[config.mk]
export PLATFORM = ihp-sg13g2
export DESIGN_NAME = dm_port_arbiter
export DESIGN_NICKNAME = d
export VERILOG_FILES = /design/src/rtl/dm_port_arbiter_pkg.sv /design/src/rtl/dm_port_arbiter.sv
export SDC_FILE = /design/constraint.sdc
export NUM_CORES = 1
export LEC_CHECK = 0
export ABC_CLOCK_PERIOD_IN_PS = 930
export BUFFER_PORTS_ARGS = -buffer_cell sg13g2_buf_4
export CELL_PAD_IN_SITES_DETAIL_PLACEMENT = 0
export CELL_PAD_IN_SITES_GLOBAL_PLACEMENT = 1
export CORE_MARGIN = 25
export CORE_UTILIZATION = 21
export DETAILED_ROUTE_END_ITERATION = 8
export MAX_ROUTING_LAYER = Metal4
export PLACE_DENSITY = 0.81
export SYNTH_ARGS = -nofsm -noshare
export SYNTH_HDL_FRONTEND = slang
export SYNTH_SLANG_ARGS = --single-unit
[constraint.sdc]
create_clock -name clk -period 0.93 [get_ports clk]
set_input_delay 0.0465 -clock clk [delete_from_list [all_inputs] [get_ports clk]]
set_output_delay 0.0465 -clock clk [all_outputs]
set_load 0.01 [all_outputs]
[src/rtl/dm_port_arbiter_pkg.sv]
// Shared encodings for the data-memory port arbiter: DM access modes, arbiter
// states and the port-owner select.
package dm_port_arbiter_pkg;

    localparam logic [3:0] DM_WORD           = 4'd0;
    localparam logic [3:0] DM_HALF           = 4'd1;
    localparam logic [3:0] DM_BYTE           = 4'd2;
    localparam logic [3:0] DM_HALF_UNSIGNED  = 4'd3;
    localparam logic [3:0] DM_BYTE_UNSIGNED  = 4'd4;

    typedef enum logic {
        S_CPU = 1'b0,
        S_DMA = 1'b1
    } arb_state_e;

    typedef enum logic [1:0] {
        OWN_NONE = 2'd0,
        OWN_CPU  = 2'd1,
        OWN_DMA  = 2'd2
    } owner_e;

    function automatic logic [7:0] sat_inc8(input logic [7:0] v);
        return (v == 8'hFF) ? v : v + 8'd1;
    endfunction

endpackage

[src/rtl/dm_port_arbiter.sv]
// Arbitrates the single DM/bridge port between the CPU MEM stage (priority owner)
// and a word-wide DMA requester with starvation forcing and capped burst tenure.
module dm_port_arbiter
    import dm_port_arbiter_pkg::*;
#(
    parameter int unsigned STARVE_MAX = 8,
    parameter int unsigned MAX_BURST  = 16
) (
    input  logic        clk,
    input  logic        reset,
    input  logic        cpu_req,
    input  logic        cpu_we,
    input  logic [3:0]  cpu_mode,
    input  logic [31:0] cpu_addr,
    input  logic [31:0] cpu_wdata,
    output logic [31:0] cpu_rdata,
    output logic        cpu_stall,
    input  logic        dma_req,
    input  logic        dma_we,
    input  logic        dma_last,
    input  logic [31:0] dma_addr,
    input  logic [31:0] dma_wdata,
    output logic        dma_gnt,
    output logic [31:0] dma_rdata,
    output logic        mem_we,
    output logic [3:0]  mem_mode,
    output logic [31:0] mem_addr,
    output logic [31:0] mem_wdata,
    input  logic [31:0] mem_rdata
);

    localparam logic [7:0] STARVE_C = 8'(STARVE_MAX);
    localparam logic [7:0] BURST_C  = 8'(MAX_BURST);
    localparam logic       MULTI_BEAT = (MAX_BURST > 1);

    arb_state_e state_q, state_d;
    logic [7:0] wait_q, wait_d;
    logic [7:0] beat_q, beat_d;
    owner_e     owner;
    logic       force_dma;

    always_ff @(posedge clk) begin
        if (reset) begin
            state_q <= S_CPU;
            wait_q  <= 8'd0;
            beat_q  <= 8'd0;
        end else begin
            state_q <= state_d;
            wait_q  <= wait_d;
            beat_q  <= beat_d;
        end
    end

    assign force_dma = (wait_q == STARVE_C);

    always_comb begin
        state_d   = state_q;
        wait_d    = wait_q;
        beat_d    = beat_q;
        owner     = OWN_NONE;
        dma_gnt   = 1'b0;
        cpu_stall = 1'b0;
        case (state_q)
            S_CPU: begin
                // A forced grant only preempts the CPU when DMA is actually asking.
                if (cpu_req && !(force_dma && dma_req)) begin
                    owner  = OWN_CPU;
                    wait_d = dma_req ? sat_inc8(wait_q) : 8'd0;
                end else if (dma_req) begin
                    owner     = OWN_DMA;
                    dma_gnt   = 1'b1;
                    cpu_stall = cpu_req;
                    wait_d    = 8'd0;
                    beat_d    = 8'd1;
                    if (!dma_last && MULTI_BEAT) begin
                        state_d = S_DMA;
                    end
                end else begin
                    wait_d = 8'd0;
                end
            end
            S_DMA: begin
                cpu_stall = cpu_req;
                if (dma_req) begin
                    owner   = OWN_DMA;
                    dma_gnt = 1'b1;
                    beat_d  = beat_q + 8'd1;
                    if (dma_last || (beat_d >= BURST_C)) begin
                        state_d = S_CPU;
                    end
                end
            end
            default: state_d = S_CPU;
        endcase
        // Reset abandons any burst and keeps the port quiet for this cycle.
        if (reset) begin
            owner     = OWN_NONE;
            dma_gnt   = 1'b0;
            cpu_stall = 1'b0;
        end
    end

    always_comb begin
        mem_we    = 1'b0;
        mem_mode  = DM_WORD;
        mem_addr  = 32'd0;
        mem_wdata = 32'd0;
        case (owner)
            OWN_CPU: begin
                mem_we    = cpu_we;
                mem_mode  = cpu_mode;
                mem_addr  = cpu_addr;
                mem_wdata = cpu_wdata;
            end
            OWN_DMA: begin
                mem_we    = dma_we;
                mem_mode  = DM_WORD;
                mem_addr  = {dma_addr[31:2], 2'b00};
                mem_wdata = dma_wdata;
            end
            default: ;
        endcase
    end

    assign cpu_rdata = mem_rdata;
    assign dma_rdata = mem_rdata;

endmodule

[ihp-sg13g2_excerpts/config.mk]
# Excerpt of ihp-sg13g2/config.mk
# The design's config.mk overrides what is set with ?=.
export DONT_USE_CELLS += \
sg13g2_lgcp_1 \
sg13g2_sighold \
sg13g2_slgcp_1 \
sg13g2_dfrbp_2
export IO_PLACER_V ?= Metal2
export IO_PLACER_H ?= Metal3
export MIN_ROUTING_LAYER    ?= Metal2
export MAX_ROUTING_LAYER    ?= Metal5
[ihp-sg13g2_excerpts/tech.lef]
# Excerpt of ihp-sg13g2/lef/sg13g2_tech.lef
LAYER Metal2
  TYPE ROUTING ;
  DIRECTION VERTICAL ;
  PITCH 0.48 ;
  WIDTH 0.20 ;
END Metal2
LAYER Metal3
  TYPE ROUTING ;
  DIRECTION HORIZONTAL ;
  PITCH 0.42 ;
  WIDTH 0.20 ;
END Metal3
LAYER Metal4
  TYPE ROUTING ;
  DIRECTION VERTICAL ;
  PITCH 0.48 ;
  WIDTH 0.20 ;
END Metal4
LAYER Metal5
  TYPE ROUTING ;
  DIRECTION HORIZONTAL ;
  PITCH 0.42 ;
  WIDTH 0.20 ;
END Metal5
# Excerpt of ihp-sg13g2/lef/sg13g2_stdcell.lef
SITE CoreSite
  CLASS CORE ;
  SIZE 0.48 BY 3.78 ;
END CoreSite
[ihp-sg13g2_excerpts/setRC.tcl]
# Excerpt of ihp-sg13g2/setRC.tcl
# kohm/um and pF/um, for estimates until the routed wires are extracted.
set_layer_rc -layer Metal2 -resistance 2.53519E-03 -capacitance 1.69121E-04
set_layer_rc -layer Metal3 -resistance 1.54329E-03 -capacitance 1.82832E-04
set_layer_rc -layer Metal4 -resistance 6.31424E-04 -capacitance 1.66454E-04
set_layer_rc -layer Metal5 -resistance 6.84051E-04 -capacitance 8.57431E-05
set_wire_rc -signal -resistance 2.07259E-03 -capacitance 1.73072E-04
set_wire_rc -clock -resistance 2.48603E-03 -capacitance 1.44812E-04
[ihp-sg13g2_excerpts/cells.lib]
/* Parts of the Liberty data used for synthesis and timing (excerpt, values as in the source).
   Cells: for some kinds of gate, the type with the most total area after synthesis of the first
   run. Some cells of the worst setup path after layout of the first run are included. Some of that
   path's arcs have their delay table, in full. The other tables are samples, cut to their first
   index points. Everything else is left out. */
/* ihp-sg13g2/lib/sg13g2_stdcell_typ_1p20V_25C.lib */
library (sg13g2_stdcell_typ_1p20V_25C) {
  delay_model : table_lookup;
  capacitive_load_unit (1,pf);
  leakage_power_unit : "1pW";
  time_unit : "1ns";
  voltage_unit : "1V";
  nom_temperature : 25;
  nom_voltage : 1.2;
  operating_conditions (sg13g2_stdcell_typ_1p20V_25C) {
    process : 1;
    temperature : 25;
    voltage : 1.2;
  }
  power_lut_template (POWER_7x7ds1) {
    variable_1 : input_transition_time;
    variable_2 : total_output_net_capacitance;
  }
  lu_table_template (TIMING_DELAY_7x7ds1) {
    variable_1 : input_net_transition;
    variable_2 : total_output_net_capacitance;
  }
  power_lut_template (passive_POWER_7x1ds1) {
    variable_1 : input_transition_time;
  }
  cell (sg13g2_buf_1) {
    area : 7.2576;
    cell_leakage_power : 110.317;
    pin (X) {
      direction : "output";
      function : "A";
      internal_power () {
        related_pin : "A";
        rise_power (POWER_7x7ds1) {
          index_1 ("0.0186, 0.0966, 0.174");
          index_2 ("0.001, 0.0234, 0.039");
          values ( \
            "0.00571442, 0.00612442, 0.00611389", \
            "0.00544305, 0.00577911, 0.00585591", \
            "0.00548104, 0.00572757, 0.00573619" \
          );
        }
      }
    }
    pin (A) {
      direction : "input";
      capacitance : 0.00226339;
      rise_capacitance : 0.00229273;
      fall_capacitance : 0.00223405;
    }
  }
  cell (sg13g2_buf_4) {
    area : 14.5152;
    pin (X) {
      direction : "output";
      function : "A";
      timing () {
        related_pin : "A";
        timing_sense : positive_unate;
        timing_type : combinational;
        cell_rise (TIMING_DELAY_7x7ds1) {
          index_1 ("0.0186, 0.0966, 0.174, 0.3294, 0.6408, 1.263, 2.5074");
          index_2 ("0.001, 0.0936, 0.156, 0.2592, 0.432, 0.72, 1.2");
          values ( \
            "0.0708627, 0.146472, 0.190494, 0.262318, 0.382614, 0.582578, 0.915767", \
            "0.112562, 0.189354, 0.233147, 0.305124, 0.425221, 0.625319, 0.958699", \
            "0.142069, 0.221334, 0.264958, 0.336668, 0.456993, 0.657009, 0.989728", \
            "0.186016, 0.270647, 0.313167, 0.384914, 0.504516, 0.704125, 1.03711", \
            "0.250398, 0.343617, 0.387176, 0.458528, 0.576566, 0.774763, 1.10751", \
            "0.343592, 0.452729, 0.497676, 0.567669, 0.685707, 0.882699, 1.21466", \
            "0.476174, 0.609273, 0.659483, 0.731131, 0.84833, 1.04444, 1.3752" \
          );
        }
      }
    }
    pin (A) {
      direction : "input";
      capacitance : 0.00370215;
      rise_capacitance : 0.0038592;
      fall_capacitance : 0.00354511;
    }
  }
  cell (sg13g2_dfrbpq_1) {
    area : 48.9888;
    cell_leakage_power : 510.516;
    pin (Q) {
      direction : "output";
      function : "IQ";
    }
    pin (CLK) {
      direction : "input";
      capacitance : 0.00276968;
      rise_capacitance : 0.00296935;
      fall_capacitance : 0.00253673;
      internal_power () {
        rise_power (passive_POWER_7x1ds1) {
          index_1 ("0.0186, 0.0966, 0.174");
          values ( \
            "0.0110468, 0.0106605, 0.0106869" \
          );
        }
      }
    }
    pin (D) {
      direction : "input";
      capacitance : 0.00141962;
      rise_capacitance : 0.00140953;
      fall_capacitance : 0.00142972;
    }
    pin (RESET_B) {
      direction : "input";
      capacitance : 0.00508666;
      rise_capacitance : 0.00509659;
      fall_capacitance : 0.00507838;
    }
    ff (IQ,IQN) {
      clear : "RESET_B'";
      clocked_on : "CLK";
      next_state : "D";
    }
  }
  cell (sg13g2_nand3_1) {
    area : 9.072;
    pin (Y) {
      direction : "output";
      function : "!(A*B*C)";
      timing () {
        related_pin : "A";
        timing_sense : negative_unate;
        timing_type : combinational;
        cell_fall (TIMING_DELAY_7x7ds1) {
          index_1 ("0.0186, 0.0966, 0.174, 0.3294, 0.6408, 1.263, 2.5074");
          index_2 ("0.001, 0.0234, 0.039, 0.0648, 0.108, 0.18, 0.3");
          values ( \
            "0.0439296, 0.180243, 0.273306, 0.426913, 0.684112, 1.11264, 1.82685", \
            "0.0694206, 0.217081, 0.310674, 0.464647, 0.722055, 1.15111, 1.86538", \
            "0.0856332, 0.252329, 0.347774, 0.502035, 0.759518, 1.18809, 1.90242", \
            "0.108146, 0.311207, 0.416124, 0.575859, 0.834069, 1.2623, 1.97746", \
            "0.140848, 0.401689, 0.527262, 0.708536, 0.98259, 1.41476, 2.12781", \
            "0.187646, 0.531913, 0.692326, 0.915855, 1.23504, 1.70455, 2.43509", \
            "0.254861, 0.712685, 0.926169, 1.21319, 1.61689, 2.17871, 2.99382" \
          );
        }
      }
    }
    pin (A) {
      direction : "input";
      capacitance : 0.00287977;
      rise_capacitance : 0.00291574;
      fall_capacitance : 0.0028438;
    }
    pin (B) {
      direction : "input";
      capacitance : 0.00300949;
      rise_capacitance : 0.00311491;
      fall_capacitance : 0.00290407;
    }
    pin (C) {
      direction : "input";
      capacitance : 0.00297917;
      rise_capacitance : 0.00310025;
      fall_capacitance : 0.00285809;
    }
  }
  cell (sg13g2_o21ai_1) {
    area : 9.072;
    cell_leakage_power : 126.64;
    pin (Y) {
      direction : "output";
      function : "!((A1+A2)*B1)";
      timing () {
        related_pin : "A2";
        timing_sense : negative_unate;
        timing_type : combinational;
        cell_rise (TIMING_DELAY_7x7ds1) {
          index_1 ("0.0186, 0.0966, 0.174, 0.3294, 0.6408, 1.263, 2.5074");
          index_2 ("0.001, 0.0234, 0.039, 0.0648, 0.108, 0.18, 0.3");
          values ( \
            "0.0584838, 0.216364, 0.323736, 0.501108, 0.797254, 1.29094, 2.11355", \
            "0.0878974, 0.251992, 0.359716, 0.537206, 0.834034, 1.32767, 2.1505", \
            "0.108542, 0.286795, 0.394957, 0.572486, 0.869307, 1.3633, 2.186", \
            "0.138326, 0.351492, 0.466028, 0.646014, 0.942668, 1.43697, 2.25916", \
            "0.182284, 0.454787, 0.590403, 0.787454, 1.09313, 1.58775, 2.4096", \
            "0.246029, 0.602823, 0.773941, 1.01491, 1.36082, 1.8818, 2.7062", \
            "0.341258, 0.812032, 1.03885, 1.34698, 1.78162, 2.39048, 3.28783" \
          );
        }
      }
    }
    pin (A1) {
      direction : "input";
      capacitance : 0.00337155;
      rise_capacitance : 0.00346418;
      fall_capacitance : 0.00327892;
    }
    pin (A2) {
      direction : "input";
      capacitance : 0.0033406;
      rise_capacitance : 0.00352754;
      fall_capacitance : 0.00315366;
    }
    pin (B1) {
      direction : "input";
      capacitance : 0.00320963;
      rise_capacitance : 0.00329962;
      fall_capacitance : 0.00311964;
    }
  }
}
---- The excerpt's cells in the synthesized netlist of the first run ----
instances and area
  cell type         count  total area (sq um)
  dfrbpq_1          17     832.8
  buf_1             89     645.9
  o21ai_1           70     635.0
  nand3_1           68     616.9
  buf_4             6      87.1
  other types (21)  168    1418.8
  all cells         418    4236.5

---- Slew, load and delay along the final worst setup path of the first run ----
Loads are pin plus wire capacitance. Wire resistance can move a delay away from a plain table lookup.
start of the path
  path type ............................... register to output
  clock arrival at the launching flip-flop .. 0.1393 ns
arcs
  cell type  arc     transitions  input wire delay (ns)  input slew (ns)  output load (pF)  arc delay (ns)
  dfrbpq_2   CLK->Q  rise->fall   0.0000                 0.0243           0.0115            0.1838
  nor4_2     A->Y    fall->rise   0.0001                 0.0310           0.0065            0.1483
  nand3_1    A->Y    rise->fall   0.0001                 0.1163           0.0078            0.1199
  a21o_2     A1->X   fall->fall   0.0000                 0.0983           0.0335            0.2014
  buf_4      A->X    fall->fall   0.0007                 0.0772           0.0391            0.1169
  buf_4      A->X    fall->fall   0.0006                 0.0445           0.0279            0.0935
  o21ai_1    A2->Y   fall->rise   0.0003                 0.0354           0.0079            0.1138
  buf_4      A->X    rise->rise   0.0001                 0.1117           0.0142            0.1293
end of the path
  data arrival time ....................... 1.2482 ns
  data required time ...................... 0.8835 ns
  setup slack ............................. -0.3647 ns

==> flow_metrics.py, run 1 <==
metrics = {
    "power_and_ir_drop": {
        "clock_power_share_pct": 23.4,
        "p_comb_share_pct": 39.4,
        "seqPwrFrac_pct": 37.2,
        "switching_share_pct": 23.9,
        "internal_power_mw": 2.06,
        "leakage_nw": 781,
        "cellPowerDensity_nw_per_um2": 319,
        "ir_worst_vdd_mv": 6.29,
        "finalPower_mw": 2.70,
        "p_sw_mw": 0.645,
    },
    "grt": {
        "grt_max_degree": 9,
        "antenna_found_initial": 0,
        "grt_pass1_wl_microns": 28100,
        "first_global_vias": 3766,
        "track_usage_pct": 9.60,
        "overflow": 0,
    },
    "route": {
        "wl_metal4_microns": 632,
        "first_iter_violations": 204,
        "vias_per_cell": 5.37,
        "vias": 3574,
        "wl_metal2_microns": 11500,
        "wl_per_cell_microns": 29.8,
        "antenna_left": 0,
        "drcViolationCount": 0,
        "first_pass_iters": 5,
        "wl_metal3_microns": 7710,
        "wl_microns": 19900,
    },
    "timing": {
        "max_freq_mhz": 772,
        "drv_slew": 0,
        "hold_viol_final": 0,
        "rsz0062_at_grt": "true",
        "worst_pin_slew_ps": 256,
        "finalSetupViolCount": 86,
        "post-route-period-util_pct": 139,
        "maxSlewHeadroom_pct": 89.8,
        "fin_skew_ps": 2.62,
        "setup_tns_ps": -23510,
        "drv_fanout": 0,
        "setup_slack_ps": -365,
        "period_needed_ps": 1290,
    },
    "setup_path": {
        "start_kind": "register",
        "r2r-end": "wait_q[3]$_SDFFE_PP0P_",
        "r2r_start": "wait_q[3]$_SDFFE_PP0P_",
        "reg2regPathDepth": 5,
        "slowest_stage": "a21o_2",
        "cp_slowest_stage_delay_ps": 200,
        "critPathCaptureType": "output port",
        "regToRegSetupSlack_ps": -110,
        "critPathBufInv": 3,
        "crit_path_max_fanout": 8,
        "crit_chain": "nor4_2 -> nand3_1 -> a21o_2 -> buf_4 -> buf_4 -> o21ai_1 -> buf_4",
        "cpMostUsedCell": "buf_4",
        "required_ps": 880,
        "critPathKind": "register to output port",
        "cp.arrival_ps": 1250,
        "path_delay_family": "buffers and inverters",
    },
    "floorplan": {
        "initial_core_util_pct": 21.5,
        "tapCellCount": 0,
        "floorplan.die.height_microns": 192,
        "core_sq_um": 19700,
        "ios": 306,
        "die_w_microns": 192,
        "row_count": 37,
        "die_area_sq_um": 36900,
    },
    "placement": {
        "hpwl_microns": 17200,
        "dp.cells": 642,
        "globalplace.congestion": 0.763,
        "io_buffers": 207,
    },
    "status": {
        "status": "complete, but fails checks",
        "failed_checks": "setup timing",
    },
    "yosys": {
        "ys_warn_count": 1,
        "synthXorXnorAreaFrac_pct": 0,
        "muxShareOfSynthArea_pct": 0.428,
        "synth-seq-area-share_pct": 19.7,
        "ys_ff_latch": 17,
        "synth_compound_area_share_pct": 20.6,
        "synth_top_area_cell": "dfrbpq_1",
        "synth_area_per_cell_sq_um": 10.1,
        "netlist_top_cells_area": "dfrbpq_1, buf_1, o21ai_1",
        "netlist_area_sq_um": 4240,
        "yosysUniqueCellTypes": 26,
        "synth-simple-area-share_pct": 40.3,
        "synth_comb_area_leader": "simple AND/OR/NAND/NOR gates",
        "syn_inst": 418,
        "synth_top_area_share_pct": 19.7,
    },
    "final_layout": {
        "drive_above_1_share_pct": 44.4,
        "num-nets-final": 836,
        "syn2layout_area_growth_pct": 100,
        "final_common_cell": "buf_4",
        "antennaDiodeCount": 0,
        "mostFrequentLayoutCells": "buf_4, nand2_1, o21ai_1, nand3_1, buf_1",
        "instances_no_fill": 666,
    },
    "clocking": {
        "cts.sinks": 17,
        "clockBufferDepth": 2,
        "cts_hold_buf": 0,
        "htree_num_levels": 2,
        "cts_tree": "done",
        "clk_latency_ps": 140,
        "cts_root_buf": "buf_8",
        "cts.clk_slew.worst_paths_ps": 20,
        "numCtsBuffers": 5,
    },
    "worst_hold_path": {
        "hold_start": "mem_rdata[3]",
        "min-delay-path-class": "input port to output port",
        "hold_end": "cpu_rdata[3]",
        "holdPathStages": 0,
    },
    "run": {
        "drv_cap": 0,
    },
}
[routing by layer]
metal,track usage (%),up-vias,part of all wire [%]
Metal5,-,-,0
Metal4,0.439,0,3.2
Metal3,9.96,105,39
Metal2,18.3,1607,58
Metal1,-,1862,-
[area by class of cell]
| class | instances | area, sq um |
|---|---|---|
| Clock inverter | 3 | 16.3 |
| Multi-Input combinational cell | 294 | 2720 |
| Inverter | 9 | 49.0 |
| Tie cell | 17 | 123 |
| Fill cell | 1274 | 11300 |
| Timing Repair Buffer | 321 | 4610 |
| Clock buffer | 5 | 118 |
| Sequential cell | 17 | 836 |
[logic make-up (layout without fill, tap and decap cells)]
family          after synthesis  count (layout)
buf+inv                     106             338
compound gates               94              94
other cells                   1              17
mux                           1               1
simple gates                199             199
flops                        17              17
[state kept, by name, summed over array words and instances (netlist names)]
name and count:
state_q 1, beat_q 8, wait_q 8
[power groups by stage]
stage               logic, mW  clock network (mW)  registers (mW)
floorplan               0.387                   0            1.01
global placement         1.02                   0            1.01
detailed placement       1.03                   0            1.01
CTS                      1.07               0.645            1.01
global route             1.14               0.684            1.01
finish                   1.06               0.631            1.01
[cell usage after synthesis]
master,count
a21o_1,1
a21oi_1,19
a221oi_1,2
a22oi_1,2
and2_1,13
and3_1,3
and4_1,2
buf_1,89
buf_2,2
buf_4,6
dfrbpq_1,17
inv_1,9
mux2_1,1
nand2_1,74
nand2b_1,1
nand3_1,68
nand3b_1,1
nand4_1,2
nor2_1,14
nor2b_1,3
nor3_1,4
nor4_1,11
nor4_2,1
o21ai_1,70
or2_1,2
tiehi,1
[metrics by stage]
stage / hold WS (ps) / area [sq um] / setup WS [ps] / utilization, %
after global placement: 93.1 / 7750 / -233 / 39.3
after CTS: 93.1 / 8300 / -375 / 42.0
after floorplan: 158 / 4370 / -72.2 / -
after detailed placement: 93.1 / 7760 / -255 / 39.3
final: 93.0 / 8480 / -365 / 42.9
after global routing: 93.1 / 8480 / -472 / 42.9
[worst max-delay path by stage]
stage	from	end	slack, ps	cells after the start
2_1_floorplan	wait_q[0]$_SDFFE_PP0P_	mem_addr[10]	-70	6
3_3_place_gp	wait_q[3]$_SDFFE_PP0P_	mem_wdata[25]	-230	7
3_5_place_dp	wait_q[3]$_SDFFE_PP0P_	mem_wdata[3]	-250	7
4_1_cts	wait_q[0]$_SDFFE_PP0P_	mem_wdata[25]	-370	9
5_1_grt	wait_q[0]$_SDFFE_PP0P_	mem_wdata[25]	-470	7
6_report	wait_q[0]$_SDFFE_PP0P_	mem_wdata[3]	-360	7
[repair_timing]
item	CTS	global route
pin swaps	30	17
cloned	0	0
setup buffers	16	3
setup endpoints to repair	87	88
resized for setup	42	13
(Power assumes the default switching activity.)
==> run 2, diff against run 1 <==
--- a/config.mk
+++ b/config.mk
@@ -7,6 +7,7 @@
 export LEC_CHECK = 0
 export ABC_CLOCK_PERIOD_IN_PS = 930
 export BUFFER_PORTS_ARGS = -buffer_cell sg13g2_buf_4
+export CAP_MARGIN = 20
 export CELL_PAD_IN_SITES_DETAIL_PLACEMENT = 0
 export CELL_PAD_IN_SITES_GLOBAL_PLACEMENT = 1
 export CORE_MARGIN = 25
==> constraint.sdc (replaced) <==
create_clock -name clk -period 0.93 [get_ports clk]
set_input_delay 0.093 -clock clk [delete_from_list [all_inputs] [get_ports clk]]
set_output_delay 0.093 -clock clk [all_outputs]
set_load 0.01 [all_outputs]
==> flow_metrics.py, run 2 (synthesized netlist as in run 1, its figures left out) <==
metrics = {
    "status": {
        "status": "complete, but fails checks",
        "failed_checks": "setup timing",
    },
    "placement": {
        "globalplace.congestion": 0.757,
        "postPlaceCellArea_sq_um": 7670,
        "dp.cells": 637,
        "hpwl_microns": 17000,
        "io_buffers": 207,
    },
    "setup_path": {
        "start_kind": "register",
        "critPathKind": "register to output port",
        "cpMostUsedCell": "buf_4",
        "regToRegSetupSlack_ps": -120,
        "crit_path_max_fanout": 8,
        "cp_slowest_stage_delay_ps": 200,
        "required_ps": 840,
        "slowest_stage": "a21o_2",
        "r2r-end": "state_q$_SDFF_PP0_",
        "reg2regPathDepth": 6,
        "r2r_start": "wait_q[0]$_SDFFE_PP0P_",
        "crit_chain": "nor4_2 -> nand3_1 -> a21o_2 -> buf_4 -> buf_4 -> o21ai_1 -> buf_4",
        "cp.arrival_ps": 1270,
        "critPathCaptureType": "output port",
    },
    "floorplan": {
        "tapCellCount": 0,
        "die_w_microns": 192,
        "die_area_sq_um": 36900,
        "floorplan.die.height_microns": 192,
        "core_sq_um": 19700,
        "ios": 306,
        "row_count": 37,
        "initial_core_util_pct": 21.5,
    },
    "route": {
        "wl_microns": 19500,
        "first_iter_violations": 294,
        "antenna_left": 0,
        "drcViolationCount": 0,
        "wl_metal2_microns": 11300,
        "wl_metal4_microns": 406,
        "first_pass_iters": 7,
        "wl_per_cell_microns": 29.4,
        "vias_per_cell": 5.40,
        "vias": 3583,
        "routed.top_layer": "Metal4",
        "wl_metal3_microns": 7830,
    },
    "final_layout": {
        "instances_no_fill": 664,
        "antennaDiodeCount": 0,
        "largestRegisters": "beat_q (8), wait_q (8), state_q (1)",
        "fillers": 1229,
        "mostFrequentLayoutCells": "buf_4, nand2_1, o21ai_1, nand3_1, buf_1",
        "final_util_pct": 42.9,
        "final_common_cell": "buf_4",
        "fin_area_sq_um": 8470,
        "drive_above_1_share_pct": 45.6,
        "num-nets-final": 834,
        "syn2layout_area_growth_pct": 99.8,
    },
    "clocking": {
        "cts_hold_buf": 0,
        "htree_num_levels": 2,
        "cts.clk_slew.worst_paths_ps": 30,
        "clk_latency_ps": 140,
        "cts.sinks": 17,
        "cts_root_buf": "buf_8",
        "cts_tree": "done",
        "numCtsBuffers": 5,
        "clockBufferDepth": 2,
    },
    "power_and_ir_drop": {
        "leakage_nw": 790,
        "cellPowerDensity_nw_per_um2": 320,
        "ir_worst_vdd_mv": 4.48,
        "finalPower_mw": 2.71,
    },
    "timing": {
        "rsz0062_at_grt": "true",
        "finalSetupViolCount": 87,
        "setup_slack_ps": -435,
        "fin_skew_ps": 1.87,
        "whs_ps": 186,
        "hold_viol_final": 0,
        "post-route-period-util_pct": 147,
        "max_freq_mhz": 733,
        "worst_pin_slew_ps": 203,
        "period_needed_ps": 1360,
        "maxSlewHeadroom_pct": 91.9,
        "drv_fanout": 0,
        "drv_slew": 0,
    },
    "grt": {
        "first_global_vias": 3727,
        "grt_pass1_wl_microns": 27600,
        "track_usage_pct": 9.31,
        "overflow": 0,
        "grt_max_degree": 9,
        "antenna_found_initial": 0,
    },
    "worst_hold_path": {
        "hold_end": "cpu_rdata[3]",
        "min-delay-path-class": "input port to output port",
        "hold_start": "mem_rdata[3]",
        "holdPathStages": 0,
    },
    "run": {
        "drv_cap": 0,
    },
}
[run 2: changes by cell type in the layout (fill, tap and decap cells not counted), sizes merged]
cell,delta
buf,-2
[run 2: area by class of cell]
class | count | area, sq um | area share [%]
tie cells | 17 | 123 | 1.46
multi-input cells | 294 | 2730 | 32.2
clock buffers | 5 | 118 | 1.39
clock inverters | 3 | 16.3 | 0.193
flip-flops and latches | 17 | 842 | 9.94
inverters | 9 | 49.0 | 0.579
repair buffers | 319 | 4590 | 54.2
[run 2: worst max-delay path by stage]
| stage | start | endpoint | slack, ps | depth (start not counted) |
|---|---|---|---|---|
| 6_report | wait_q[0]$_SDFFE_PP0P_ | mem_wdata[18] | -430 | 7 |
| 5_1_grt | wait_q[0]$_SDFFE_PP0P_ | mem_addr[4] | -530 | 7 |
| 4_1_cts | wait_q[5]$_SDFFE_PP0P_ | mem_wdata[31] | -440 | 7 |
| 3_5_place_dp | wait_q[0]$_SDFFE_PP0P_ | mem_wdata[18] | -330 | 7 |
| 3_3_place_gp | wait_q[0]$_SDFFE_PP0P_ | mem_wdata[15] | -260 | 7 |
| 2_1_floorplan | wait_q[0]$_SDFFE_PP0P_ | mem_addr[10] | -110 | 6 |
[run 2: critical path, delay by kind of cell, from the launching register on]
kind / cells / cell delay (ps)
buf+inv: 3 / 340
compound gates: 2 / 310
simple gates: 2 / 290
flops: 1 / 190
[run 2: routing by layer]
layer   GRT usage (%)  up-vias
Metal3           9.70      105
Metal5              -        -
Metal4          0.207        0
Metal2           17.9     1617
Metal1              -     1861
[run 2: timing repair]
action                     in CTS  in global routing
setup endpoints to repair      87                 88
pin swaps                      33                 23
resized for setup              45                 21
setup buffers                  21                 10
[run 2: power breakdown]
group,internal (mW),switching [mW]
clock network,0.405,0.221
registers,1.00,0.00380
logic,0.663,0.417
total,2.07,0.642
[run 2: metrics by stage]
| step | setup TNS, ps | setup slack [ps] |
|---|---|---|
| finish | -28460 | -435 |
| global route | -37060 | -534 |
| CTS | -29450 | -439 |
| detailed placement | -18820 | -328 |
| global placement | -15430 | -263 |
| floorplan | -6390 | -111 |
==> run 3, diff against run 2 <==
==> constraint.sdc (replaced) <==
create_clock -name clk -period 0.93 [get_ports clk]
set_input_delay 0.186 -clock clk [delete_from_list [all_inputs] [get_ports clk]]
set_output_delay 0.186 -clock clk [all_outputs]
set_load 0.01 [all_outputs]
==> flow_metrics.py, run 3 (synthesized netlist as in run 1, its figures left out) <==
metrics = {
    "final_layout": {
        "drive_above_1_share_pct": 44.2,
        "syn2layout_area_growth_pct": 89.3,
        "final_common_cell": "buf_4",
        "antennaDiodeCount": 0,
        "fin_area_sq_um": 8020,
        "fillers": 1297,
        "largestRegisters": "beat_q (8), wait_q (8), state_q (1)",
        "mostFrequentLayoutCells": "buf_4, nand2_1, o21ai_1, nand3_1, buf_1",
        "num-nets-final": 824,
    },
    "route": {
        "first_pass_iters": 4,
        "wl_metal2_microns": 10100,
        "routed.top_layer": "Metal4",
        "antenna_left": 0,
        "vias": 3460,
        "wl_metal3_microns": 8090,
        "wl_microns": 18500,
        "wl_metal4_microns": 338,
        "first_iter_violations": 221,
        "drcViolationCount": 0,
        "vias_per_cell": 5.29,
        "wl_per_cell_microns": 28.3,
    },
    "setup_path": {
        "r2r-end": "state_q$_SDFF_PP0_",
        "critPathCaptureType": "output port",
        "reg2regPathDepth": 6,
        "critPathKind": "register to output port",
        "crit_path_max_fanout": 8,
        "r2r_start": "wait_q[0]$_SDFFE_PP0P_",
        "regToRegSetupSlack_ps": -190,
        "start_kind": "register",
        "cp.arrival_ps": 1210,
        "required_ps": 740,
    },
    "timing": {
        "post-route-period-util_pct": 150,
        "maxSlewHeadroom_pct": 90.8,
        "whs_ps": 290,
        "setup_tns_ps": -31700,
        "period_needed_ps": 1400,
        "drv_slew": 0,
        "max_freq_mhz": 716,
        "hold_viol_final": 0,
        "setup_slack_ps": -467,
        "worst_pin_slew_ps": 231,
        "drv_fanout": 0,
        "rsz0062_at_grt": "true",
        "finalSetupViolCount": 86,
        "fin_skew_ps": 1.04,
    },
    "clocking": {
        "cts_hold_buf": 0,
        "clk_latency_ps": 140,
        "cts_root_buf": "buf_8",
        "cts.clk_slew.worst_paths_ps": 20,
        "numCtsBuffers": 5,
        "htree_num_levels": 2,
        "cts_tree": "done",
        "clockBufferDepth": 2,
        "cts.sinks": 17,
    },
    "grt": {
        "grt_max_degree": 9,
        "antenna_found_initial": 0,
        "overflow": 0,
        "track_usage_pct": 9.00,
        "first_global_vias": 3660,
        "grt_pass1_wl_microns": 26700,
    },
    "floorplan": {
        "core_sq_um": 19700,
        "tapCellCount": 0,
        "die_w_microns": 192,
        "initial_core_util_pct": 21.5,
        "ios": 306,
        "row_count": 37,
        "die_area_sq_um": 36900,
        "floorplan.die.height_microns": 192,
    },
    "power_and_ir_drop": {
        "finalPower_mw": 2.64,
        "ir_worst_vdd_mv": 3.61,
        "leakage_nw": 798,
        "cellPowerDensity_nw_per_um2": 330,
    },
    "placement": {
        "postPlaceCellArea_sq_um": 7590,
        "place_ws_ps": -523,
        "hpwl_microns": 16200,
        "globalplace.congestion": 0.789,
        "io_buffers": 207,
    },
    "worst_hold_path": {
        "hold_start": "dma_last",
        "hold_end": "state_q$_SDFF_PP0_",
        "holdPathStages": 4,
        "min-delay-path-class": "input port to register",
    },
    "status": {
        "status": "complete, but fails checks",
        "failed_checks": "setup timing",
    },
    "run": {
        "drv_cap": 0,
    },
}
run 3: cell count changes in the layout (fill, tap and decap cells not counted), sizes merged:
cell  change
buf      -10
run 3: repair_timing:
item,4_1_cts,5_1_grt
pin swaps,14,6
gates resized for setup,25,14
setup endpoints to repair,87,87
setup buffers,13,5
run 3: power breakdown:
group          switching (mW)  internal, mW
sequential            0.00360          1.00
clock                   0.212         0.405
combinational           0.398         0.622
total                   0.613          2.03
run 3: per-stage QoR:
step / std cells / util [%]
2_1_floorplan: 434 / -
4_1_cts: 652 / 40.2
6_report: 654 / 40.6
3_3_place_gp: 637 / 38.4
5_1_grt: 654 / 40.6
3_5_place_dp: 638 / 38.5
run 3: worst max-delay path by stage:
stage / startpoint / endpoint / slack, ps
after floorplan: wait_q[0]$_SDFFE_PP0P_ / mem_addr[10] / -200
after global placement: cpu_req / mem_addr[23] / -360
after detailed placement: cpu_req / mem_wdata[25] / -520
after CTS: wait_q[0]$_SDFFE_PP0P_ / mem_wdata[31] / -480
after global routing: wait_q[0]$_SDFFE_PP0P_ / mem_wdata[31] / -570
final: wait_q[0]$_SDFFE_PP0P_ / mem_wdata[11] / -470
run 3: layout make-up:
| class | instances | area, sq um | share of cell area (%) |
|---|---|---|---|
| clock buffers | 5 | 118 | 1.47 |
| flip-flops and latches | 17 | 836 | 10.4 |
| repair buffers | 309 | 4180 | 52.1 |
| multi-input cells | 294 | 2690 | 33.6 |
| tie cells | 17 | 123 | 1.54 |
| clock inverters | 3 | 16.3 | 0.204 |
| inverters | 9 | 50.8 | 0.634 |
run 3: worst max-delay path, cell delays in order, from the launching register on:
cell,delay [ps]
dfrbpq_2,180
nor4_2,150
nand3_1,120
a21o_1,150
buf_4,110
buf_4,100
o21ai_1,110
buf_4,130
run 3: routing by layer:
| metal | up-vias | track usage [%] |
|---|---|---|
| Metal2 | 1549 | 16.3 |
| Metal5 | - | - |
| Metal3 | 78 | 10.2 |
| Metal4 | 0 | 0.183 |
| Metal1 | 1833 | - |
